[src/rtl/fmc_i2c_init_sequencer_if.sv]
// Byte-level command/response channel between the FMC init sequencer
// and the I2C byte master.
interface fmc_i2c_init_sequencer_if;
  logic       cmd_valid;
  logic       cmd_ready;
  logic [7:0] cmd_byte;
  logic       cmd_start;
  logic       cmd_stop;
  logic       rsp_valid;
  logic       rsp_nack;

  modport master (
    output cmd_valid,
    output cmd_byte,
    output cmd_start,
    output cmd_stop,
    input  cmd_ready,
    input  rsp_valid,
    input  rsp_nack
  );

  modport slave (
    input  cmd_valid,
    input  cmd_byte,
    input  cmd_start,
    input  cmd_stop,
    output cmd_ready,
    output rsp_valid,
    output rsp_nack
  );
endinterface

[src/rtl/fmc_i2c_init_sequencer.sv]
// Walks a table of I2C register writes after power-up, one
// addr/reg/data transaction per entry, with NACK retries and bus gaps.
module fmc_i2c_init_sequencer #(
  parameter int NUM_ENTRIES = 8,
  parameter int MAX_RETRIES = 3,
  parameter int GAP_CYCLES  = 500,
  localparam int IW = (NUM_ENTRIES > 1) ? $clog2(NUM_ENTRIES) : 1
) (
  input  logic                    clk,
  input  logic                    reset,
  input  logic                    i_start,
  output logic [IW-1:0]           o_tbl_idx,
  input  logic [22:0]             i_tbl_entry,
  fmc_i2c_init_sequencer_if.master i2c,
  output logic                    o_busy,
  output logic                    o_done,
  output logic                    o_error,
  output logic [IW-1:0]           o_err_idx
);

  localparam int GW = (GAP_CYCLES > 1) ? $clog2(GAP_CYCLES) : 1;

  localparam logic [3:0] S_IDLE   = 4'd0;
  localparam logic [3:0] S_ADDR   = 4'd1;
  localparam logic [3:0] S_WAIT_A = 4'd2;
  localparam logic [3:0] S_REG    = 4'd3;
  localparam logic [3:0] S_WAIT_R = 4'd4;
  localparam logic [3:0] S_DATA   = 4'd5;
  localparam logic [3:0] S_WAIT_D = 4'd6;
  localparam logic [3:0] S_GAP    = 4'd7;
  localparam logic [3:0] S_DONE   = 4'd8;
  localparam logic [3:0] S_ERROR  = 4'd9;

  localparam logic [IW-1:0] LAST_IDX  = IW'(NUM_ENTRIES - 1);
  localparam logic [GW-1:0] GAP_LOAD  =
    GW'((GAP_CYCLES > 0) ? GAP_CYCLES - 1 : 0);
  localparam logic [4:0]    RETRY_MAX = 5'(MAX_RETRIES);
  localparam bit            HAS_GAP   = (GAP_CYCLES > 0);

  logic [3:0]    r_state;
  logic [IW-1:0] r_idx;
  logic [3:0]    r_retry;
  logic [GW-1:0] r_gap;
  logic          r_busy;
  logic          r_done;
  logic          r_error;
  logic [IW-1:0] r_err_idx;
  logic          r_cmd_valid;
  logic [7:0]    r_cmd_byte;
  logic          r_cmd_start;
  logic          r_cmd_stop;

  logic          w_idle_like;
  logic          w_start_ok;
  logic          w_wait;
  logic          w_ack;
  logic          w_nack;
  logic          w_hs;
  logic          w_last;
  logic          w_eoe;
  logic          w_retry_end;
  logic          w_to_gap;
  logic          w_gap_done;
  logic          w_load_addr;
  logic          w_load_reg;
  logic          w_load_data;
  logic [IW-1:0] w_idx_nxt;

  assign w_idle_like = (r_state == S_IDLE) |
                       (r_state == S_DONE) |
                       (r_state == S_ERROR);
  assign w_start_ok  = i_start & w_idle_like;
  assign w_wait      = (r_state == S_WAIT_A) |
                       (r_state == S_WAIT_R) |
                       (r_state == S_WAIT_D);
  assign w_ack       = w_wait & i2c.rsp_valid & ~i2c.rsp_nack;
  assign w_nack      = w_wait & i2c.rsp_valid & i2c.rsp_nack;
  assign w_hs        = r_cmd_valid & i2c.cmd_ready;
  assign w_last      = (r_idx == LAST_IDX);
  assign w_eoe       = (r_state == S_WAIT_D) & w_ack;
  assign w_retry_end = (({1'b0, r_retry} + 5'd1) == RETRY_MAX);
  assign w_to_gap    = (w_nack & ~w_retry_end) | (w_eoe & ~w_last);
  assign w_gap_done  = (r_state == S_GAP) & (r_gap == '0);
  assign w_load_addr = w_start_ok | w_gap_done | (w_to_gap & !HAS_GAP);
  assign w_load_reg  = (r_state == S_WAIT_A) & w_ack;
  assign w_load_data = (r_state == S_WAIT_R) & w_ack;

  // Table index looks one edge ahead so command bytes register from the
  // entry that the next state will transmit.
  assign w_idx_nxt = w_start_ok          ? '0 :
                     (w_eoe & ~w_last)   ? r_idx + 1'b1 :
                                           r_idx;

  assign o_tbl_idx     = w_idx_nxt;
  assign o_busy        = r_busy;
  assign o_done        = r_done;
  assign o_error       = r_error;
  assign o_err_idx     = r_err_idx;
  assign i2c.cmd_valid = r_cmd_valid;
  assign i2c.cmd_byte  = r_cmd_byte;
  assign i2c.cmd_start = r_cmd_start;
  assign i2c.cmd_stop  = r_cmd_stop;

  always_ff @(posedge clk or posedge reset) begin
    if (reset) begin
      r_cmd_valid <= 1'b0;
      r_cmd_byte  <= '0;
      r_cmd_start <= 1'b0;
      r_cmd_stop  <= 1'b0;
    end else begin
      if (w_hs)
        r_cmd_valid <= 1'b0;
      unique case (1'b1)
        w_load_addr: begin
          r_cmd_valid <= 1'b1;
          r_cmd_byte  <= {i_tbl_entry[22:16], 1'b0};
          r_cmd_start <= 1'b1;
          r_cmd_stop  <= 1'b0;
        end
        w_load_reg: begin
          r_cmd_valid <= 1'b1;
          r_cmd_byte  <= i_tbl_entry[15:8];
          r_cmd_start <= 1'b0;
          r_cmd_stop  <= 1'b0;
        end
        w_load_data: begin
          r_cmd_valid <= 1'b1;
          r_cmd_byte  <= i_tbl_entry[7:0];
          r_cmd_start <= 1'b0;
          r_cmd_stop  <= 1'b1;
        end
        default: ;
      endcase
    end
  end

  always_ff @(posedge clk or posedge reset) begin
    if (reset) begin
      r_state   <= S_IDLE;
      r_idx     <= '0;
      r_retry   <= '0;
      r_gap     <= '0;
      r_busy    <= 1'b0;
      r_done    <= 1'b0;
      r_error   <= 1'b0;
      r_err_idx <= '0;
    end else begin
      r_idx <= w_idx_nxt;
      unique case (r_state)
        S_IDLE, S_DONE, S_ERROR: begin
          if (i_start) begin
            r_retry <= '0;
            r_done  <= 1'b0;
            r_error <= 1'b0;
            r_busy  <= 1'b1;
            r_state <= S_ADDR;
          end
        end
        S_ADDR: if (w_hs) r_state <= S_WAIT_A;
        S_REG:  if (w_hs) r_state <= S_WAIT_R;
        S_DATA: if (w_hs) r_state <= S_WAIT_D;
        S_WAIT_A, S_WAIT_R, S_WAIT_D: begin
          if (w_nack) begin
            r_retry <= r_retry + 1'b1;
            r_gap   <= GAP_LOAD;
            if (w_retry_end) begin
              r_error   <= 1'b1;
              r_err_idx <= r_idx;
              r_busy    <= 1'b0;
              r_state   <= S_ERROR;
            end else begin
              r_state <= HAS_GAP ? S_GAP : S_ADDR;
            end
          end else if (w_ack) begin
            if (r_state == S_WAIT_A) begin
              r_state <= S_REG;
            end else if (r_state == S_WAIT_R) begin
              r_state <= S_DATA;
            end else begin
              r_retry <= '0;
              r_gap   <= GAP_LOAD;
              if (w_last) begin
                r_done  <= 1'b1;
                r_busy  <= 1'b0;
                r_state <= S_DONE;
              end else begin
                r_state <= HAS_GAP ? S_GAP : S_ADDR;
              end
            end
          end
        end
        S_GAP: begin
          if (r_gap == '0)
            r_state <= S_ADDR;
          else
            r_gap <= r_gap - 1'b1;
        end
        default: r_state <= S_IDLE;
      endcase
    end
  end

endmodule

[src/flat_wrapper.sv]
// flat-port wrapper written by rule: the top's interface ports become plain ports
module fmc_i2c_init_sequencer_flat 
#(
  parameter int NUM_ENTRIES = 8,
  parameter int MAX_RETRIES = 3,
  parameter int GAP_CYCLES  = 500,
  localparam int IW = (NUM_ENTRIES > 1) ? $clog2(NUM_ENTRIES) : 1
)
  (clk, reset, i_start, o_tbl_idx, i_tbl_entry, o_busy, o_done, o_error, o_err_idx, i2c_cmd_valid, i2c_cmd_byte, i2c_cmd_start, i2c_cmd_stop, i2c_cmd_ready, i2c_rsp_valid, i2c_rsp_nack);
  fmc_i2c_init_sequencer_if i2c_i ();
  input  logic clk;
  input  logic reset;
  input  logic i_start;
  output logic [IW-1:0] o_tbl_idx;
  input  logic [22:0] i_tbl_entry;
  output logic o_busy;
  output logic o_done;
  output logic o_error;
  output logic [IW-1:0] o_err_idx;
  output wire logic [$bits(i2c_i.cmd_valid)-1:0] i2c_cmd_valid;
  output wire logic [$bits(i2c_i.cmd_byte)-1:0] i2c_cmd_byte;
  output wire logic [$bits(i2c_i.cmd_start)-1:0] i2c_cmd_start;
  output wire logic [$bits(i2c_i.cmd_stop)-1:0] i2c_cmd_stop;
  input wire logic [$bits(i2c_i.cmd_ready)-1:0] i2c_cmd_ready;
  input wire logic [$bits(i2c_i.rsp_valid)-1:0] i2c_rsp_valid;
  input wire logic [$bits(i2c_i.rsp_nack)-1:0] i2c_rsp_nack;
  assign i2c_cmd_valid = i2c_i.cmd_valid;
  assign i2c_cmd_byte = i2c_i.cmd_byte;
  assign i2c_cmd_start = i2c_i.cmd_start;
  assign i2c_cmd_stop = i2c_i.cmd_stop;
  assign i2c_i.cmd_ready = i2c_cmd_ready;
  assign i2c_i.rsp_valid = i2c_rsp_valid;
  assign i2c_i.rsp_nack = i2c_rsp_nack;
  fmc_i2c_init_sequencer #(.NUM_ENTRIES(NUM_ENTRIES), .MAX_RETRIES(MAX_RETRIES), .GAP_CYCLES(GAP_CYCLES)) u_core (.clk(clk), .reset(reset), .i_start(i_start), .o_tbl_idx(o_tbl_idx), .i_tbl_entry(i_tbl_entry), .i2c(i2c_i), .o_busy(o_busy), .o_done(o_done), .o_error(o_error), .o_err_idx(o_err_idx));
endmodule
[config.mk]
export PLATFORM = asap7
export DESIGN_NAME = fmc_i2c_init_sequencer_flat
export DESIGN_NICKNAME = d
export VERILOG_FILES = /design/src/rtl/fmc_i2c_init_sequencer_if.sv /design/src/rtl/fmc_i2c_init_sequencer.sv /design/src/flat_wrapper.sv
export SDC_FILE = /design/constraint.sdc
export NUM_CORES = 1
export LEC_CHECK = 0
export ABC_AREA = 0
export CAP_MARGIN = 10
export CORE_MARGIN = 1
export CORE_UTILIZATION = 59
export CORNER = TC
export CTS_CLUSTER_SIZE = 8
export DETAILED_ROUTE_END_ITERATION = 16
export DONT_BUFFER_PORTS = 1
export GPL_TIMING_DRIVEN = 0
export HOLD_SLACK_MARGIN = 6.0
export PLACE_DENSITY = 0.77
export RECOVER_POWER = 100
export SLEW_MARGIN = 0
export SYNTH_ARGS = -nofsm -noshare
export SYNTH_HDL_FRONTEND = slang
export SYNTH_SLANG_ARGS = --single-unit
[constraint.sdc]
# times in ps, capacitances in fF
create_clock -name clk -period 416 [get_ports clk]
set_input_delay 0 -clock clk [delete_from_list [all_inputs] [get_ports clk]]
set_output_delay 0 -clock clk [all_outputs]
set_load 1 [all_outputs]
[asap7_excerpts/config.mk]
# Excerpt of asap7/config.mk
# A value set with ?= is a default, which the design's own settings replace.
export DONT_USE_CELLS          = *x1p*_ASAP7* *xp*_ASAP7*
export DONT_USE_CELLS          += SDF* ICG*
export IO_PLACER_H             ?= M4
export IO_PLACER_V             ?= M5
export PLACE_DENSITY ?= 0.60
export MIN_ROUTING_LAYER       ?= M2
export MIN_CLK_ROUTING_LAYER   ?= M4
export MAX_ROUTING_LAYER       ?= M7
[asap7_excerpts/tech.lef]
# Excerpt of asap7/lef/asap7_tech_1x_201209.lef
LAYER M1
  TYPE ROUTING ;
  DIRECTION VERTICAL ;
  PITCH 0.036 ;
  WIDTH 0.018 ;
END M1
LAYER M2
  TYPE ROUTING ;
  DIRECTION HORIZONTAL ;
  WIDTH 0.018 ;
  PITCH 0.045 0.036 ;
END M2
LAYER M3
  TYPE ROUTING ;
  DIRECTION VERTICAL ;
  PITCH 0.036 ;
  WIDTH 0.018 ;
END M3
LAYER M4
  TYPE ROUTING ;
  DIRECTION HORIZONTAL ;
  PITCH 0.048 ;
  WIDTH 0.024 ;
END M4
LAYER M5
  TYPE ROUTING ;
  DIRECTION VERTICAL ;
  PITCH 0.048 ;
  WIDTH 0.024 ;
END M5
LAYER M6
  TYPE ROUTING ;
  DIRECTION HORIZONTAL ;
  PITCH 0.064 ;
  WIDTH 0.032 ;
END M6
LAYER M7
  TYPE ROUTING ;
  DIRECTION VERTICAL ;
  PITCH 0.064 ;
  WIDTH 0.032 ;
  TYPE ROUTING ;
  DIRECTION VERTICAL ;
END M7
# Excerpt of asap7/lef/asap7sc7p5t_28_R_1x_220121a.lef
SITE asap7sc7p5t
  CLASS CORE ;
  SIZE 0.054 BY 0.270 ;
END asap7sc7p5t
[asap7_excerpts/setRC.tcl]
# Excerpt of asap7/setRC.tcl
# kohm/um and fF/um, for estimates until the routed wires are extracted.
set_layer_rc -layer M2 -resistance 4.62311E-02 -capacitance 1.84542E-01
set_layer_rc -layer M3 -resistance 3.63251E-02 -capacitance 1.53955E-01
set_layer_rc -layer M4 -resistance 2.03083E-02 -capacitance 1.89434E-01
set_layer_rc -layer M5 -resistance 1.93005E-02 -capacitance 1.71593E-01
set_layer_rc -layer M6 -resistance 1.18619E-02 -capacitance 1.76146E-01
set_layer_rc -layer M7 -resistance 1.25311E-02 -capacitance 1.47030E-01
set_wire_rc -signal -resistance 3.23151E-02 -capacitance 1.73323E-01
set_wire_rc -clock -resistance 5.13971E-02 -capacitance 1.44549E-01
[asap7_excerpts/cells.lib]
/* An excerpt, not the whole library; the values are those that the flow read. It holds, for a
   selection of cell families, the type with the most instances after synthesis of run 1. Some cells
   of the worst setup path after layout of run 1 are included. Some of that path's arcs have their
   delay table, in full. Where several tables fit an arc's edges, the slowest sets its delay; tables
   that set no delay on this path are left out. All files have the units and conditions of the
   first. Other cells, attributes and tables are omitted. */
/* asap7/lib/NLDM/asap7sc7p5t_AO_RVT_TT_nldm_211120.lib.gz */
library (asap7sc7p5t_AO_RVT_TT_nldm_211120) {
  delay_model : table_lookup;
  capacitive_load_unit (1,ff);
  leakage_power_unit : "1pW";
  time_unit : "1ps";
  voltage_unit : "1V";
  input_threshold_pct_fall : 50;
  input_threshold_pct_rise : 50;
  nom_temperature : 25;
  nom_voltage : 0.7;
  output_threshold_pct_fall : 50;
  output_threshold_pct_rise : 50;
  slew_lower_threshold_pct_fall : 10;
  slew_lower_threshold_pct_rise : 10;
  slew_upper_threshold_pct_fall : 90;
  slew_upper_threshold_pct_rise : 90;
  operating_conditions (PVT_0P7V_25C) {
    process : 1;
    temperature : 25;
    voltage : 0.7;
  }
  lu_table_template (delay_template_7x7_x1) {
    variable_1 : input_net_transition;
    variable_2 : total_output_net_capacitance;
  }
  cell (AO21x1_ASAP7_75t_R) {
    area : 0.08748;
    leakage_power () {
      value : 121.333;
    }
    pin (Y) {
      direction : output;
      function : "(A1 * A2) + (B)";
      max_capacitance : 46.08;
    }
    pin (A1) {
      direction : input;
      capacitance : 0.556025;
    }
    pin (A2) {
      direction : input;
      capacitance : 0.57002;
    }
    pin (B) {
      direction : input;
      capacitance : 0.570737;
    }
  }
  cell (AO221x1_ASAP7_75t_R) {
    area : 0.1458;
    pin (Y) {
      direction : output;
      function : "(A1 * A2) + (B1 * B2) + (C)";
      max_capacitance : 46.08;
      timing () {
        related_pin : "C";
        timing_sense : positive_unate;
        timing_type : combinational;
        when : "(A1 * !A2 * !B1 * !B2)";
        cell_rise (delay_template_7x7_x1) {
          index_1 ("5, 10, 20, 40, 80, 160, 320");
          index_2 ("0.72, 1.44, 2.88, 5.76, 11.52, 23.04, 46.08");
          values ( \
            "17.7606, 21.0098, 26.9605, 38.4528, 61.2283, 106.649, 197.398", \
            "19.5392, 22.7839, 28.7486, 40.2784, 63.0087, 108.433, 199.176", \
            "22.9005, 26.1287, 32.0901, 43.6086, 66.3974, 111.837, 202.594", \
            "28.5142, 31.8007, 37.8167, 49.3475, 72.1611, 117.6, 208.366", \
            "36.2168, 39.6353, 45.7017, 57.277, 80.1444, 125.644, 216.389", \
            "46.5905, 50.2392, 56.4637, 68.0518, 90.8561, 136.501, 227.264", \
            "60.1638, 64.3535, 70.9533, 82.5993, 105.532, 150.936, 242.145" \
          );
        }
      }
    }
    pin (A1) {
      direction : input;
      capacitance : 0.47191;
    }
    pin (A2) {
      direction : input;
      capacitance : 0.437606;
    }
    pin (B1) {
      direction : input;
      capacitance : 0.517836;
    }
    pin (B2) {
      direction : input;
      capacitance : 0.484954;
    }
    pin (C) {
      direction : input;
      capacitance : 0.481658;
    }
  }
}
/* asap7/lib/NLDM/asap7sc7p5t_INVBUF_RVT_TT_nldm_220122.lib.gz */
library (asap7sc7p5t_INVBUF_RVT_TT_nldm_211120) {
  lu_table_template (delay_template_7x7_x1) {
    variable_1 : input_net_transition;
    variable_2 : total_output_net_capacitance;
  }
  cell (BUFx2_ASAP7_75t_R) {
    area : 0.0729;
    pin (Y) {
      direction : output;
      function : "A";
      max_capacitance : 92.16;
      timing () {
        related_pin : "A";
        timing_sense : positive_unate;
        timing_type : combinational;
        cell_fall (delay_template_7x7_x1) {
          index_1 ("5, 10, 20, 40, 80, 160, 320");
          index_2 ("1.44, 2.88, 5.76, 11.52, 23.04, 46.08, 92.16");
          values ( \
            "18.469, 21.5177, 26.7805, 36.4587, 55.2937, 92.8053, 167.651", \
            "20.1543, 23.2247, 28.4881, 38.1668, 57.0363, 94.5265, 169.396", \
            "23.8343, 26.8191, 32.0155, 41.7962, 60.6564, 98.2173, 173.081", \
            "30.2713, 33.4216, 38.7057, 48.4234, 67.1997, 104.667, 179.54", \
            "39.1506, 42.5447, 48.1008, 57.9234, 76.8625, 114.324, 189.127", \
            "51.4428, 55.2048, 61.1634, 71.2342, 90.1515, 127.804, 202.553", \
            "67.8243, 72.1925, 78.8022, 89.4095, 108.375, 145.638, 220.33" \
          );
        }
      }
    }
    pin (A) {
      direction : input;
      capacitance : 0.534279;
    }
  }
  cell (INVx1_ASAP7_75t_R) {
    area : 0.04374;
    leakage_power () {
      value : 51.1588;
    }
    pin (Y) {
      direction : output;
      function : "!A";
      max_capacitance : 46.08;
    }
    pin (A) {
      direction : input;
      capacitance : 0.619928;
    }
  }
}
/* asap7/lib/NLDM/asap7sc7p5t_OA_RVT_TT_nldm_211120.lib.gz */
library (asap7sc7p5t_OA_RVT_TT_nldm_211120) {
  cell (OA21x2_ASAP7_75t_R) {
    area : 0.10206;
    leakage_power () {
      value : 177.822;
    }
    pin (Y) {
      direction : output;
      function : "(A1 * B) + (A2 * B)";
      max_capacitance : 92.16;
    }
    pin (A1) {
      direction : input;
      capacitance : 0.554684;
    }
    pin (A2) {
      direction : input;
      capacitance : 0.584891;
    }
    pin (B) {
      direction : input;
      capacitance : 0.572654;
    }
  }
}
/* asap7/lib/NLDM/asap7sc7p5t_SEQ_RVT_TT_nldm_220123.lib */
library (asap7sc7p5t_SEQ_RVT_TT_nldm_220123) {
  lu_table_template (delay_template_7x7) {
    variable_1 : input_net_transition;
    variable_2 : total_output_net_capacitance;
  }
  cell (DFFASRHQNx1_ASAP7_75t_R) {
    area : 0.37908;
    leakage_power () {
      value : 288.555;
    }
    pin (QN) {
      direction : output;
      function : "IQN";
      max_capacitance : 46.08;
      timing () {
        related_pin : "CLK";
        timing_sense : non_unate;
        timing_type : rising_edge;
        cell_fall (delay_template_7x7) {
          index_1 ("5, 10, 20, 40, 80, 160, 320");
          index_2 ("0.72, 1.44, 2.88, 5.76, 11.52, 23.04, 46.08");
          values ( \
            "52.3163, 58.133, 67.2161, 80.6453, 102.26, 141.037, 216.121", \
            "54.0278, 59.8579, 68.9454, 82.3745, 103.994, 142.767, 217.848", \
            "57.3852, 63.2169, 72.3062, 85.7377, 107.359, 146.133, 221.215", \
            "63.0432, 68.8819, 77.9739, 91.4094, 113.046, 151.79, 226.828", \
            "71.2421, 77.1001, 86.1947, 99.6339, 121.274, 160.028, 235.072", \
            "82.509, 88.3227, 97.4044, 110.844, 132.466, 171.227, 246.26", \
            "97.6352, 103.419, 112.47, 125.896, 147.549, 186.348, 261.403" \
          );
        }
      }
    }
    pin (CLK) {
      direction : input;
      capacitance : 0.462899;
    }
    pin (D) {
      direction : input;
      capacitance : 0.561679;
    }
    pin (RESETN) {
      direction : input;
      capacitance : 0.73979;
    }
    pin (SETN) {
      direction : input;
      capacitance : 1.07945;
    }
    ff (IQN,IQNN) {
      clear : "!SETN";
      clocked_on : "CLK";
      next_state : "!D";
      preset : "!RESETN";
    }
  }
}
/* asap7/lib/NLDM/asap7sc7p5t_SIMPLE_RVT_TT_nldm_211120.lib.gz */
library (asap7sc7p5t_SIMPLE_RVT_TT_nldm_211120) {
  cell (NAND2x1_ASAP7_75t_R) {
    area : 0.08748;
    leakage_power () {
      value : 91.2355;
    }
    pin (Y) {
      direction : output;
      function : "(!A) + (!B)";
      max_capacitance : 46.08;
    }
    pin (A) {
      direction : input;
      capacitance : 0.990183;
    }
    pin (B) {
      direction : input;
      capacitance : 0.990331;
    }
  }
}
; ---- Word level (Yosys, flattened, before mapping)
; Cells that the tools add are included.
[classes]
n_addsub = 4
n_mul = 0
div_mod_pow = 0
order_cmp = 0
eq_ne = 29
shifts = 0
n_mux = 49
bitwise_logic = 17
reduce_logical = 20
[op_table]
columns = cell, count
row1 = 4-bit 2-to-1 mux, 16
row2 = 9-bit 2-to-1 mux, 5
row3 = 4-bit case mux with 6 select lines, 1
row4 = 8-bit case mux with 3 select lines, 1
row5 = 9-bit case mux with 2 select lines, 1
row6 = 1-bit 2-to-1 mux, 17
row7 = "4-bit by 3-bit == test with 1-bit output, second input constant", 4
row8 = "2-bit by 1-bit != test with 1-bit output, second input constant", 7
row9 = 7-bit AND reduction, 2
row10 = "2-bit != test, second input constant", 6
row11 = 1-bit bitwise AND, 10
row12 = 1-bit case mux with 2 select lines, 5
row13 = 5-bit AND reduction, 2
row14 = 2-bit nonzero test, 5
row15 = 9-bit logical NOT, 1
row16 = 3-bit OR reduction, 3
row17 = "9-bit by 1-bit subtractor with 9-bit output, second input constant", 1
row18 = "4-bit by 2-bit == test with 1-bit output, second input constant", 2
row19 = "4-bit == test, second input constant", 2
row20 = 4-bit case mux with 2 select lines, 1
row21 = 3-bit 2-to-1 mux, 2
row22 = "3-bit by 1-bit != test with 1-bit output, second input constant", 2
row23 = "3-bit by 2-bit != test with 1-bit output, second input constant", 2
row24 = 6-bit AND reduction, 1
row25 = 14 further kinds, 20
[totals]
ff_bits = 37
latch_bits = 0
ramBits = 0
rom_bits = 0
inputBits = 29
out_inout_bits = 20
wordCells = 131
n_memories = 0

; ---- Logic depth before layout (Yosys ltp)
; Gate-level depths: netlist of run 1.
[logic_depth]
depth_word = 9
depth_mapped = 8
ltp_nobuf = 5

; ---- Worst setup path before layout of run 1
; OpenSTA, ideal clock, no wires.
[synth_path]
path_kind = reg-to-reg
from = reg u_core.r_state[1]
to = reg u_core.r_cmd_byte[1], in the netlist u_core.i2c.cmd_byte[1]
setup_time_ps = 18.9
arrival_ps = 244.1
t_required_ps = 397.1
slack_ps = 153.0
stages_incl_launch_ff = 7
n_path_buf = 1
period_less_slack_ps = 263.0
cell_sequence = DFFASRHQNx1 AND2x4 OA211x2 BUFx6f AO31x2 NOR2x1 OA21x2
[synth_via]
elab_chain_cells = 7
word_cells_on_any_way = 20
classes_between = eq/ne: 6 / mux: 1 / bitwise: 11 / reduce/logical: 2
[synth_rtl]
columns = item, line_no
row1 = start: declaration, fmc_i2c_init_sequencer.sv:40  ; logic [3:0] r_state;
row2 = start signal: assignment, fmc_i2c_init_sequencer.sv:172  ; r_state <= HAS_GAP ? S_GAP : S_ADDR;
row3 = start signal: assignment, fmc_i2c_init_sequencer.sv:187  ; r_state <= HAS_GAP ? S_GAP : S_ADDR;
row4 = 4-bit by 2-bit == test with 1-bit output or 4-bit by 3-bit == test with 1-bit output (tied branches), n/a
row5 = 1-bit OR, fmc_i2c_init_sequencer.sv:73  ; assign w_wait = (r_state == S_WAIT_A) |
row6 = 1-bit OR, fmc_i2c_init_sequencer.sv:74  ; (r_state == S_WAIT_R) |
row7 = 1-bit bitwise AND (2 in a row), fmc_i2c_init_sequencer.sv:76  ; assign w_ack = w_wait & i2c.rsp_valid & ~i2c.rsp_nack;
row8 = "1-bit bitwise AND, on equally long branches", "fmc_i2c_init_sequencer.sv:86, fmc_i2c_init_sequencer.sv:85"
row9 = 8-bit case mux with 3 select lines or 3-bit nonzero test (tied branches), n/a
row10 = end signal: assignment, fmc_i2c_init_sequencer.sv:116  ; r_cmd_byte <= {i_tbl_entry[22:16], 1'b0};
row11 = end signal: assignment, fmc_i2c_init_sequencer.sv:122  ; r_cmd_byte <= i_tbl_entry[15:8];
row12 = end signal: assignment, fmc_i2c_init_sequencer.sv:128  ; r_cmd_byte <= i_tbl_entry[7:0];
row13 = end: declaration, fmc_i2c_init_sequencer.sv:49  ; logic [7:0] r_cmd_byte;
; Parallel ways exist; a longest one is shown, timed or not.
; A chain may end at the register's enable or synchronous reset.

; ---- Worst setup path in the final report of run 1
[layout_path]
from = reg u_core.r_state[1]
to = reg u_core.r_cmd_byte[0], in the netlist u_core.i2c.cmd_byte[0]
; The elaborated chain is that of the path after synthesis.

; ---- Use of the excerpt's cells after synthesis of run 1
[synth_cells_by_type]
columns = cell, count, total_area_um2
row1 = DFFASRHQNx1, 37, 14.026
row2 = INVx1, 33, 1.443
row3 = AO21x1, 20, 1.750
row4 = OA21x2, 19, 1.939
row5 = NAND2x1, 15, 1.312
row6 = BUFx2, 4, 0.292
row7 = AO221x1, 1, 0.146
row8 = types not in the excerpt (34), 113, 13.005
row9 = all cells, 242, 33.913

; ---- Worst setup path after layout of run 1, arc by arc
; Extracted parasitics: loads include the wires, and delays are computed at the effective capacitance, not at the whole load.
[layout_path_start]
path_kind = reg-to-reg
launch_clk_at_ps = 53.0
[layout_arcs]
columns = cell, pins, edge_in_out, wire_delay_in_ps, in_slew_ps, load_cap_fF, arc_delay_ps
row1 = DFFASRHQNx1, CLK -> QN, rise -> fall, 0.0, 35.0, 3.67, 80.1
row2 = AND2x2, A -> Y, fall -> fall, 0.2, 44.6, 3.85, 38.0
row3 = OA211x2, C -> Y, fall -> fall, 0.1, 19.4, 0.63, 39.6
row4 = BUFx2, A -> Y, fall -> fall, 0.0, 12.7, 0.61, 19.4
row5 = BUFx2, A -> Y, fall -> fall, 0.0, 6.9, 6.95, 28.6
row6 = AO31x2, B -> Y, fall -> fall, 0.7, 29.8, 1.86, 28.0
row7 = BUFx2, A -> Y, fall -> fall, 0.1, 11.2, 8.28, 32.8
row8 = NOR3x1, C -> Y, fall -> rise, 0.6, 34.0, 0.78, 18.2
row9 = AO221x1, C -> Y, rise -> rise, 0.1, 20.5, 0.59, 22.5
row10 = BUFx2, A -> Y, rise -> rise, 0.0, 12.5, 0.99, 18.7
row11 = BUFx2, A -> Y, rise -> rise, 0.1, 8.7, 0.66, 16.7
row12 = BUFx2, A -> Y, rise -> rise, 0.1, 7.3, 0.70, 16.3
[layout_path_end]
arrival_ps = 413.9
t_required_ps = 455.5
slack_ps = 41.7

==> results by group, run 1 <==
Run status
  – Status: completed

Setup path
  – Worst Setup End Kind: register
  – Crit path required time: 456 ps
  – Data arrival, critical path: 414 ps
  – Worst Setup Start Kind: register
  – Critical path fanouts, max: 10
  – WS Path Type: register to register

Timing
  – Clk_skew: 5.34 ps
  – FMAX: 2670 MHz
  – Worst-Margin Slew: 72.9 ps
  – Worst slew margin: 77.2%
  – Setup_tns: 0 ps
  – Min Hold Slack: 6.54 ps
  – Period utilization: 90.0%
  – Hold Vio Cnt, Final: 0
  – Final setup margin: 41.7 ps
  – Period minus WS final: 374 ps
  – RSZ-0062 raised after global routing: false
  – Slew Limit Fails: 0
  – Final setup violation count: 0

Routing
  – Routed length per instance: 1.87 um
  – Initial drt markers: 52
  – Antenna viol nets, final: 0
  – DRC violations left: 0
  – DR vias: 2654
  – First drt pass iteration count: 3
  – Drt total wl: 742 um
  – Vias per cell: 6.70

Global routing
  – Vias in the first global route: 2380
  – Largest net degree at the start of global routing: 38
  – Total GRT Usage: 9.47%
  – Global-route wire length before repair: 1.10 mm
  – Total grt overflow: 0

Floorplanning
  – Rows: 27
  – Die area: 91.8 um^2
  – Initial Util: 62.0%
  – Die Height: 9.58 um
  – Core area: 54.7 um^2
  – Width of the chip: 9.58 um
  – I/O pin count: 49

CTS
  – H-Tree Level Count: 2
  – Post-CTS resize count: 0
  – Setup Fix Bufs, Post-CTS: 0
  – Clock transition at the registers of the reported paths: 39 ps
  – Clock tree from TritonCTS: built
  – Root Driver: BUFx2
  – Hold bufs inserted after CTS: 48
  – Max clock buf depth: 2
  – Clk Latency, worst-skew pair: 54 ps
  – Total CTS buffers: 5
  – CTS sink count: 37

Place
  – Placed cells: 332
  – Placed inst area: 37.1 um^2
  – Post-DP HPWL: 470 um
  – # port buffers: 0
  – Pre-CTS setup slack: 137 ps
  – GP Congestion: 0.529

Finish
  – Net count, final: 370
  – Design area: 41.3 um^2
  – Ant. Diodes: 0
  – Finished Layout Cells: 396
  – Most common cell after layout, fill and taps aside: BUFx2
  – Most frequent cells in the layout: 72 x BUFx2, 37 x DFFASRHQNx1, 37 x TIEHIx1, 35 x INVx1, 20 x AO21x1
  – Layout cell share with drive strength beyond 1: 36.3%
  – Layout area overhead: 21.9%

Job
  – Max-cap violations: 0

Synthesis
  – Yosys Warn Count: 1
  – Post-Syn Area per Cell: 0.140 um^2
  – Simple-gate share of the synthesized area: 21.4%
  – Top_reg_cell synth: DFFASRHQNx1
  – Compound-Gate Fraction of Synth Area: 25.7%
  – Sequential area share after synthesis: 41.4%
  – Distinct cells, synth: 41
  – Yosys reg bits: 37
  – Cell count after synthesis: 242
  – Async S/R FF share, synth: 100%
  – XOR/XNOR Fraction of Synth Area: 1.93%
  – Area share of fa/ha/maj cells after synthesis: 0%
  – Combinational family with the most area after synthesis: compound AO/OA/AOI/OAI gates
  – Synthesized area: 33.9 um^2

Pwr
  – Leakage: 29.1 nW
  – Pwr per Cell Area: 13400 nW/um^2
  – Peak supply drop: 3.20 mV

Hold path
  – Hold Path Class: input port to register
-- metrics by stage --
stage,total power [W],utilization [%]
final,0.000553,75.6
after global routing,0.000573,75.6
after CTS,0.000561,75.4
after detailed placement,0.000472,67.7
after global placement,0.000470,67.7
after floorplan,0.000444,-
-- state kept, by name, indices dropped and copies added, names as in the netlist --
signal and cells:
u_core.r_idx 3, u_core.o_error 1, u_core.i2c.cmd_stop 1, u_core.o_err_idx 3, u_core.r_state 4, u_core.i2c.cmd_start 1
u_core.r_retry 4, u_core.o_done 1, u_core.i2c.cmd_valid 1, u_core.r_gap 9, u_core.o_busy 1, u_core.i2c.cmd_byte 8
-- final timing paths --
path / from / cells past startpoint / end / slack (ps)
max in group asynchronous: reset / 8 / u_core.r_gap[4]$_DFFE_PP0P_ / 269
setup / recovery: u_core.r_state[1]$_DFFE_PP0P_ / 11 / u_core.i2c.cmd_byte[0]$_DFFE_PP0P_ / 42
hold reg to reg: u_core.o_err_idx[0]$_DFFE_PP0P_ / 1 / u_core.o_err_idx[0]$_DFFE_PP0P_ / 55
hold / removal: i_tbl_entry[18] / 4 / u_core.i2c.cmd_byte[3]$_DFFE_PP0P_ / 7
setup reg to reg: u_core.r_state[1]$_DFFE_PP0P_ / 11 / u_core.i2c.cmd_byte[0]$_DFFE_PP0P_ / 42
min in group asynchronous: reset / 6 / u_core.i2c.cmd_byte[3]$_DFFE_PP0P_ / 10
-- routing by layer --
layer	vias to the layer above	wire, um	global-route usage [%]
M1	1003	-	-
M4	38	87	3.06
M6	0	0	0
M2	1419	232	20.5
M7	-	0	0
M3	194	391	20.0
M5	0	31	2.53
-- area by class of cell --
cell class / instances / area [um^2]
timing repair buffer: 56 / 4.08
sequential: 37 / 14.0
inverter: 36 / 1.60
buffer: 15 / 1.24
multi-input combinational: 153 / 16.5
clock inverter: 2 / 0.160
tap: 54 / 1.57
fill: 298 / 13.4
clock buffer: 6 / 0.539
tie: 37 / 1.62
-- cell usage after synthesis, types with 2 or more instances --
library cell | count | area, um^2
OA211x2 | 3 | 0.350
OR4x1 | 3 | 0.306
INVx1 | 33 | 1.44
AND3x1 | 12 | 1.05
OR3x1 | 15 | 1.31
BUFx3 | 5 | 0.437
OR5x1 | 2 | 0.233
XOR2x2 | 2 | 0.321
AND2x2 | 6 | 0.525
OA21x2 | 19 | 1.94
NAND2x1 | 15 | 1.31
NOR2x1 | 6 | 0.525
NAND3x1 | 3 | 0.481
BUFx6f | 5 | 0.729
AOI21x1 | 6 | 0.700
NOR3x1 | 2 | 0.321
OAI21x1 | 9 | 1.05
BUFx2 | 4 | 0.292
AND4x1 | 8 | 0.816
DFFASRHQNx1 | 37 | 14.0
AO222x2 | 7 | 1.22
AO21x1 | 20 | 1.75
INVx3 | 2 | 0.146
-- cell families after synthesis --
family | Yosys count
other | 1
buffers and inverters | 51
DFF | 37
and+or+nand+nor | 75
AOI/OAI and AO/OA | 74
xor gates and xnor gates | 4
-- critical path, cell delays in order, from the launching register on --
cell and delay [ps]:
DFFASRHQNx1 80, AND2x2 38, OA211x2 40, BUFx2 19
BUFx2 29, AO31x2 28, BUFx2 33, NOR3x1 18
AO221x1 22, BUFx2 19, BUFx2 17, BUFx2 16
-- power by group --
group	leakage [nW]	total, W	internal, W	switching (W)
Combinational	21.8	0.000311	0.000150	0.000161
Clock	0.759	0.0000591	0.0000224	0.0000367
Sequential	6.48	0.000183	0.000153	0.0000297
Total	29.1	0.000553	0.000325	0.000228
Power figures use the tool's default switching activity.
==> run 2, diff against run 1 <==
--- a/config.mk
+++ b/config.mk
@@ -16,7 +16,6 @@
 export GPL_TIMING_DRIVEN = 0
 export HOLD_SLACK_MARGIN = 6.0
 export PLACE_DENSITY = 0.77
-export RECOVER_POWER = 100
 export SLEW_MARGIN = 0
 export SYNTH_ARGS = -nofsm -noshare
 export SYNTH_HDL_FRONTEND = slang
==> run 2 against run 1 <==
- core utilization grew 1.4 points
- critical path depth did not move
- maximum frequency grew 8.4%
- largest power group unchanged
==> results by group, run 2 (synthesized netlist as in run 1, its figures left out) <==
Floorplanning
  – Die Height: 9.58 um (unchanged)
  – Initial Util: 62.0% (unchanged)
  – I/O pin count: 49 (unchanged)
  – Rows: 27 (unchanged)
  – Core area: 54.7 um^2 (unchanged)
  – Die area: 91.8 um^2 (unchanged)
  – Width of the chip: 9.58 um (unchanged)

Pwr
  – Clk pwr share: 10.4% (-0.3 points)
  – Combinational share of power: 57.2% (+0.9 points)
  – Pint: 0.000336 W (+3.3%)
  – Pwr per Cell Area: 13500 nW/um^2 (+0.85%)
  – Switching pwr: 0.000232 W (+1.8%)
  – Net switching fraction of the power: 40.8% (-0.35 points)
  – Leakage: 30.6 nW (+5.3%)
  – Peak supply drop: 3.27 mV (+2.2%)
  – Sequential Power Share: 32.4% (-0.6 points)

Global routing
  – Grt M2 use: 20.5% (unchanged)
  – Total GRT Usage: 9.47% (unchanged)
  – Largest net degree at the start of global routing: 38 (unchanged)
  – Vias in the first global route: 2380 (unchanged)
  – Global-route wire length before repair: 1.10 mm (unchanged)
  – Total grt overflow: 0 (unchanged)
  – GR peak layer: M2
  – M3 GRT Util: 20.0% (unchanged)
  – GR Util M4: 3.06% (unchanged)

Timing
  – Hold Vio Cnt, Final: 0 (unchanged)
  – Worst-Margin Slew: 64.8 ps (-8.07 ps)
  – Period utilization: 83.0% (-7.0 points)
  – Slew Limit Fails: 0 (unchanged)
  – Clk_skew: 5.32 ps (-0.0166 ps)
  – Period minus WS final: 345 ps (-29.1 ps)
  – Setup_tns: 0 ps (unchanged)
  – FMAX: 2900 MHz (+8.4%)
  – Worst slew margin: 79.8% (+2.5 points)
  – Final setup violation count: 0 (unchanged)
  – RSZ-0062 raised after global routing: false

Routing
  – Initial drt markers: 43 (-17%)
  – DRC violations left: 0 (unchanged)
  – Drt total wl: 740 um (-0.27%)
  – Antenna viol nets, final: 0 (unchanged)
  – Vias per cell: 6.69 (-0.23%)
  – DR vias: 2648 (-0.23%)
  – First drt pass iteration count: 4 (+1)
  – Routed length per instance: 1.87 um (-0.27%)

Finish
  – Layout area overhead: 24.2%
  – Layout cell share with drive strength beyond 1: 37.1% (+0.88 points)
  – Number of flip-flops in the largest register: 9 (unchanged)
  – Final Util: 77.0% (+1.4 points)
  – Most frequent cells in the layout: 63 x BUFx2, 37 x DFFASRHQNx1, 37 x TIEHIx1, 33 x INVx1, 20 x AO21x1
  – Most common cell after layout, fill and taps aside: BUFx2
  – Net count, final: 370 (unchanged)
  – Reg with most FFs: u_core.r_gap
  – Ant. Diodes: 0 (unchanged)

Setup path
  – FF-to-FF End: u_core.i2c.cmd_byte[0]$_DFFE_PP0P_
  – WS Path Type: register to register
  – Critical path fanouts, max: 10 (unchanged)
  – FF-to-FF Start: u_core.r_state[1]$_DFFE_PP0P_
  – Worst Setup End Kind: register
  – Worst Setup Start Kind: register
  – Reg2Reg Setup Slack: 71 ps (+29 ps)
  – Data arrival, critical path: 385 ps (-29 ps)
  – Crit path required time: 455 ps (about the same)
  – Worst r2r path cells: 11 (unchanged)

Job
  – Max-cap violations: 0 (unchanged)

Hold path
  – Hold Path Class: input port to register
  – Hold_sp: i_tbl_entry[18]
  – Hold Path End: u_core.i2c.cmd_byte[3]$_DFFE_PP0P_
  – Hold Crit Depth: 4 (unchanged)

Run status
  – Status: completed

CTS
  – CTS sink count: 37 (unchanged)
  – Clock transition at the registers of the reported paths: 38 ps (about the same)
  – Post-CTS resize count: 0 (unchanged)
  – Clk Latency, worst-skew pair: 54 ps (about the same)
  – Clock tree from TritonCTS: built
  – Total CTS buffers: 5 (unchanged)
  – Max clock buf depth: 2 (unchanged)
  – H-Tree Level Count: 2 (unchanged)
  – Hold bufs inserted after CTS: 48 (unchanged)
  – Root Driver: BUFx2
  – Setup Fix Bufs, Post-CTS: 0 (unchanged)

Place
  – Post-DP HPWL: 470 um (unchanged)
  – # port buffers: 0 (unchanged)
  – GP Congestion: 0.529 (unchanged)
[run 2: cell count changes in the layout (fill, tap and decap cells not counted), moves of 2 or more]
cell / previous run / this run
BUFx3: 2 / 5
BUFx10: 0 / 2
INVx1: 35 / 33
BUFx2: 72 / 63
BUFx6f: 1 / 5
[run 2: final cells by class]
type                            count  area [um^2]
Buffer                             15         1.57
Inverter                           36         1.65
Clock inverter                      2        0.160
Tie cell                           37         1.62
Multi-Input combinational cell    153         16.6
Timing Repair Buffer               56         4.34
Clock buffer                        6        0.539
Fill cell                         280         12.6
Tap cell                           54         1.57
Sequential cell                    37         14.0
[run 2: power groups by stage]
stage | clock (W) | sequential [W] | combinational (W)
2_1_floorplan | 0 | 0.000183 | 0.000261
3_3_place_gp | 0 | 0.000186 | 0.000284
3_5_place_dp | 0 | 0.000187 | 0.000286
4_1_cts | 0.0000595 | 0.000183 | 0.000318
5_1_grt | 0.0000620 | 0.000186 | 0.000340
6_report | 0.0000589 | 0.000184 | 0.000325
[run 2: worst max-delay path: stages, from the launching register on]
cell	delay, ps
DFFASRHQNx1	82
AND2x4	34
OA211x2	37
BUFx2	21
BUFx6f	20
AO31x2	25
BUFx6f	22
NOR3x1	15
AO221x1	22
BUFx2	19
BUFx2	17
BUFx2	16
[run 2: per-stage QoR]
stage / power (W) / area, um^2 / hold WS, ps / setup WS, ps / std cells
2_1_floorplan: 0.000444 / 35.5 / -3.23 / 153 / 278
3_3_place_gp: 0.000470 / 37.1 / -2.77 / 138 / 332
3_5_place_dp: 0.000472 / 37.1 / -2.67 / 137 / 332
4_1_cts: 0.000561 / 41.3 / 6.16 / 73.8 / 388
5_1_grt: 0.000587 / 42.1 / 5.45 / 62.6 / 396
6_report: 0.000568 / 42.1 / 6.96 / 70.8 / 396
[run 2: worst max-delay path by stage]
| stage | depth (start not counted) | startpoint | endpoint | slack [ps] |
|---|---|---|---|---|
| floorplan | 6 | u_core.r_state[1]$_DFFE_PP0P_ | u_core.i2c.cmd_byte[1]$_DFFE_PP0P_ | 153 |
| global placement | 7 | u_core.r_state[2]$_DFFE_PP0P_ | u_core.r_state[3]$_DFFE_PP0P_ | 138 |
| detailed placement | 7 | u_core.r_state[2]$_DFFE_PP0P_ | u_core.r_state[3]$_DFFE_PP0P_ | 137 |
| CTS | 11 | u_core.r_state[1]$_DFFE_PP0P_ | u_core.i2c.cmd_byte[0]$_DFFE_PP0P_ | 74 |
| global route | 11 | u_core.r_state[1]$_DFFE_PP0P_ | u_core.i2c.cmd_byte[0]$_DFFE_PP0P_ | 63 |
| finish | 11 | u_core.r_state[1]$_DFFE_PP0P_ | u_core.i2c.cmd_byte[0]$_DFFE_PP0P_ | 71 |
[run 2: layer usage]
metal	wire [um]	vias to the layer above
M7	0	-
M6	0	0
M5	31	0
M4	89	38
M3	389	208
M2	230	1399
M1	-	1003
==> run 3, diff against run 2 <==
--- a/config.mk
+++ b/config.mk
@@ -8,14 +8,14 @@
 export ABC_AREA = 0
 export CAP_MARGIN = 10
 export CORE_MARGIN = 1
-export CORE_UTILIZATION = 59
+export CORE_UTILIZATION = 57
 export CORNER = TC
 export CTS_CLUSTER_SIZE = 8
 export DETAILED_ROUTE_END_ITERATION = 16
 export DONT_BUFFER_PORTS = 1
 export GPL_TIMING_DRIVEN = 0
 export HOLD_SLACK_MARGIN = 6.0
-export PLACE_DENSITY = 0.77
+export PLACE_DENSITY = 0.78
 export SLEW_MARGIN = 0
 export SYNTH_ARGS = -nofsm -noshare
 export SYNTH_HDL_FRONTEND = slang
==> constraint.sdc (replaced) <==
# times in ps, capacitances in fF
create_clock -name clk -period 290 [get_ports clk]
set_input_delay 0 -clock clk [delete_from_list [all_inputs] [get_ports clk]]
set_output_delay 0 -clock clk [all_outputs]
set_load 1 [all_outputs]
==> run 3 against run 2 <==
- critical path depth shrank 4
- maximum frequency grew 22%
- register-to-register slack lost 64 ps
- final cell count grew 7.6%
- critical endpoint unchanged
- combinational power grew 37%
- sequential share of layout area shrank 1.8 points
==> results by group, run 3 (synthesized netlist as in run 1, its figures left out) <==
Timing
  – Worst slew margin: 77.3% (-2.5 points)
  – RSZ-0062 raised after global routing: false
  – Slew Limit Fails: 0 (unchanged)
  – Clk_skew: 6.47 ps (+1.15 ps)
  – Period utilization: 97.5% (+15 points)
  – Worst-Margin Slew: 72.7 ps (+7.91 ps)
  – Min Hold Slack: 7.59 ps (+0.630 ps)
  – Hold Vio Cnt, Final: 0 (unchanged)
  – FMAX: 3540 MHz (+22%)
  – Final setup violation count: 0 (unchanged)
  – Period minus WS final: 283 ps (-62.4 ps)
  – Setup_tns: 0 ps (unchanged)

Floorplanning
  – Rows: 28 (+3.7%)
  – Initial Util: 58.5% (-3.5 points)
  – Width of the chip: 9.71 um (+1.4%)
  – I/O pin count: 49 (unchanged)
  – Die area: 94.3 um^2 (+2.8%)
  – Core area: 58.0 um^2 (+5.9%)
  – Die Height: 9.71 um (+1.4%)

Routing
  – First drt pass iteration count: 4 (unchanged)
  – Drt total wl: 799 um (+8.0%)
  – DR vias: 2902 (+9.6%)
  – DRC violations left: 0 (unchanged)
  – Antenna viol nets, final: 0 (unchanged)
  – Routed length per instance: 1.88 um (+0.37%)
  – Initial drt markers: 46 (+7.0%)
  – Vias per cell: 6.81 (+1.9%)

Setup path
  – Worst Setup Start Kind: register
  – Crit path from: u_core.r_state[1]$_DFFE_PP0P_
  – Data arrival, critical path: 317 ps (-67 ps)
  – Slowest library cell on the worst path: DFFASRHQNx1
  – CP cell instances: AND2x4, OA211x2, BUFx6f, AO31x2, BUFx6f, NOR3x1, AO221x1
  – WS Path Type: register to register
  – Reg2Reg Setup Slack: 7 ps (-64 ps)
  – CP dominant cell by count: BUFx6f
  – Worst Setup End Kind: register
  – CP delay by family, top: compound AO/OA/AOI/OAI gates
  – Bufs and invs on worst path: 2 (-4)
  – Crit path to: u_core.i2c.cmd_byte[0]$_DFFE_PP0P_
  – FF-to-FF Start: u_core.r_state[1]$_DFFE_PP0P_
  – Critical path depth: 7 (-4)
  – Crit path required time: 325 ps (-131 ps)
  – Critical path fanouts, max: 10 (unchanged)
  – FF-to-FF End: u_core.i2c.cmd_byte[0]$_DFFE_PP0P_
  – Worst r2r path cells: 7 (-4)
  – CP max stage delay: 82 ps (about the same)

CTS
  – Clock tree from TritonCTS: built
  – Clk Latency, worst-skew pair: 54 ps (about the same)
  – Max clock buf depth: 2 (unchanged)
  – Root Driver: BUFx2
  – CTS sink count: 37 (unchanged)
  – Clock transition at the registers of the reported paths: 37 ps (about the same)
  – H-Tree Level Count: 2 (unchanged)
  – Total CTS buffers: 5 (unchanged)

Pwr
  – Clk pwr share: 12.4% (+2.0 points)
  – Pint: 0.000481 W (+43%)
  – Net switching fraction of the power: 40.5% (-0.35 points)
  – Combinational share of power: 55.0% (-2.2 points)
  – Peak supply drop: 5.02 mV (+54%)
  – Switching pwr: 0.000327 W (+41%)
  – Sequential Power Share: 32.6% (+0.2 points)
  – Pwr per Cell Area: 18200 nW/um^2 (+35%)
  – Leakage: 32.9 nW (+7.4%)

Finish
  – Layout cell share with drive strength beyond 1: 42.4% (+5.3 points)
  – Layout area overhead: 31.1%
  – Fill cells: 230 (-18%)
  – Number of flip-flops in the largest register: 9 (unchanged)
  – Final Util: 76.7% (-0.24 points)
  – Finished Layout Cells: 426 (+7.6%)
  – Most common cell after layout, fill and taps aside: BUFx2
  – Multi-input gate area: 16.7 um^2 (+0.70%)
  – Most frequent cells in the layout: 92 x BUFx2, 37 x DFFASRHQNx1, 37 x TIEHIx1, 33 x INVx1, 20 x AO21x1
  – Ant. Diodes: 0 (unchanged)
  – Net count, final: 398 (+7.6%)
  – Reg area: 14.0 um^2 (unchanged)
  – Reg with most FFs: u_core.r_gap

Global routing
  – Vias in the first global route: 2584 (+8.6%)
  – Total GRT Usage: 9.53% (+0.066 points)
  – Global-route wire length before repair: 1.18 mm (+7.4%)
  – Total grt overflow: 0 (unchanged)
  – Largest net degree at the start of global routing: 38 (unchanged)

Job
  – Max-cap violations: 0 (unchanged)

Run status
  – Status: completed

Hold path
  – Hold Path Class: input port to register
  – Hold Crit Depth: 4 (unchanged)

Place
  – # port buffers: 0 (unchanged)
  – Post-DP HPWL: 452 um (-4.0%)
  – Placed cells: 334 (+0.60%)
  – GP Congestion: 0.529 (about the same)
## run 3: power groups by stage
stage | Combinational [W] | Sequential, W | Clock, W
final | 0.000444 | 0.000263 | 0.0000997
after global routing | 0.000461 | 0.000267 | 0.000104
after CTS | 0.000430 | 0.000262 | 0.000100
after detailed placement | 0.000409 | 0.000267 | 0
after global placement | 0.000406 | 0.000266 | 0
after floorplan | 0.000374 | 0.000263 | 0
## run 3: worst min-delay path, cell delays in order
cell and delay (ps):
BUFx2 15, BUFx2 17, AO222x2 28, OA21x2 23
## run 3: repair_timing
item                                   CTS  global route
gates resized for setup                  0             2
endpoints found under the hold margin   27            26
setup buffers                            0             0
hold buffers                            70            12
setup endpoints to repair                0             8
## run 3: worst min-delay path by stage
stage / startpoint / endpoint / slack [ps]
finish: i_tbl_entry[14] / u_core.i2c.cmd_byte[6]$_DFFE_PP0P_ / 8
global placement: i2c_cmd_ready / u_core.i2c.cmd_valid$_DFFE_PP0P_ / -3
global route: i_tbl_entry[14] / u_core.i2c.cmd_byte[6]$_DFFE_PP0P_ / 6
CTS: i_tbl_entry[11] / u_core.i2c.cmd_byte[3]$_DFFE_PP0P_ / 6
detailed placement: i2c_cmd_ready / u_core.i2c.cmd_valid$_DFFE_PP0P_ / -3
floorplan: i2c_cmd_ready / u_core.i2c.cmd_valid$_DFFE_PP0P_ / -3
## run 3: per-layer routing
metal | wire length, um | global-route usage, % | share of wire, %
M7 | 0 | 0 | 0
M6 | 0 | 0 | 0
M5 | 47 | 3.61 | 5.9
M4 | 90 | 2.99 | 11
M3 | 417 | 20.4 | 52
M2 | 244 | 19.3 | 31
## run 3: layout make-up
| type | count | area share [%] |
|---|---|---|
| Multi-Input combinational cell | 153 | 37.6 |
| Sequential cell | 37 | 31.5 |
| Timing Repair Buffer | 84 | 14.4 |
| Inverter | 36 | 3.70 |
| Tap cell | 56 | 3.67 |
| Tie cell | 37 | 3.64 |
| Buffer | 15 | 3.54 |
| Clock buffer | 8 | 1.90 |
## run 3: stage by stage
step                      setup slack [ps]  total power (W)  instance area, um^2
after floorplan                       27.0         0.000637                 35.5
after global placement                13.4         0.000673                 37.1
after detailed placement              10.9         0.000677                 37.1
after CTS                             4.82         0.000792                 43.1
after global routing                 0.333         0.000833                 44.5
final                                 7.22         0.000807                 44.5
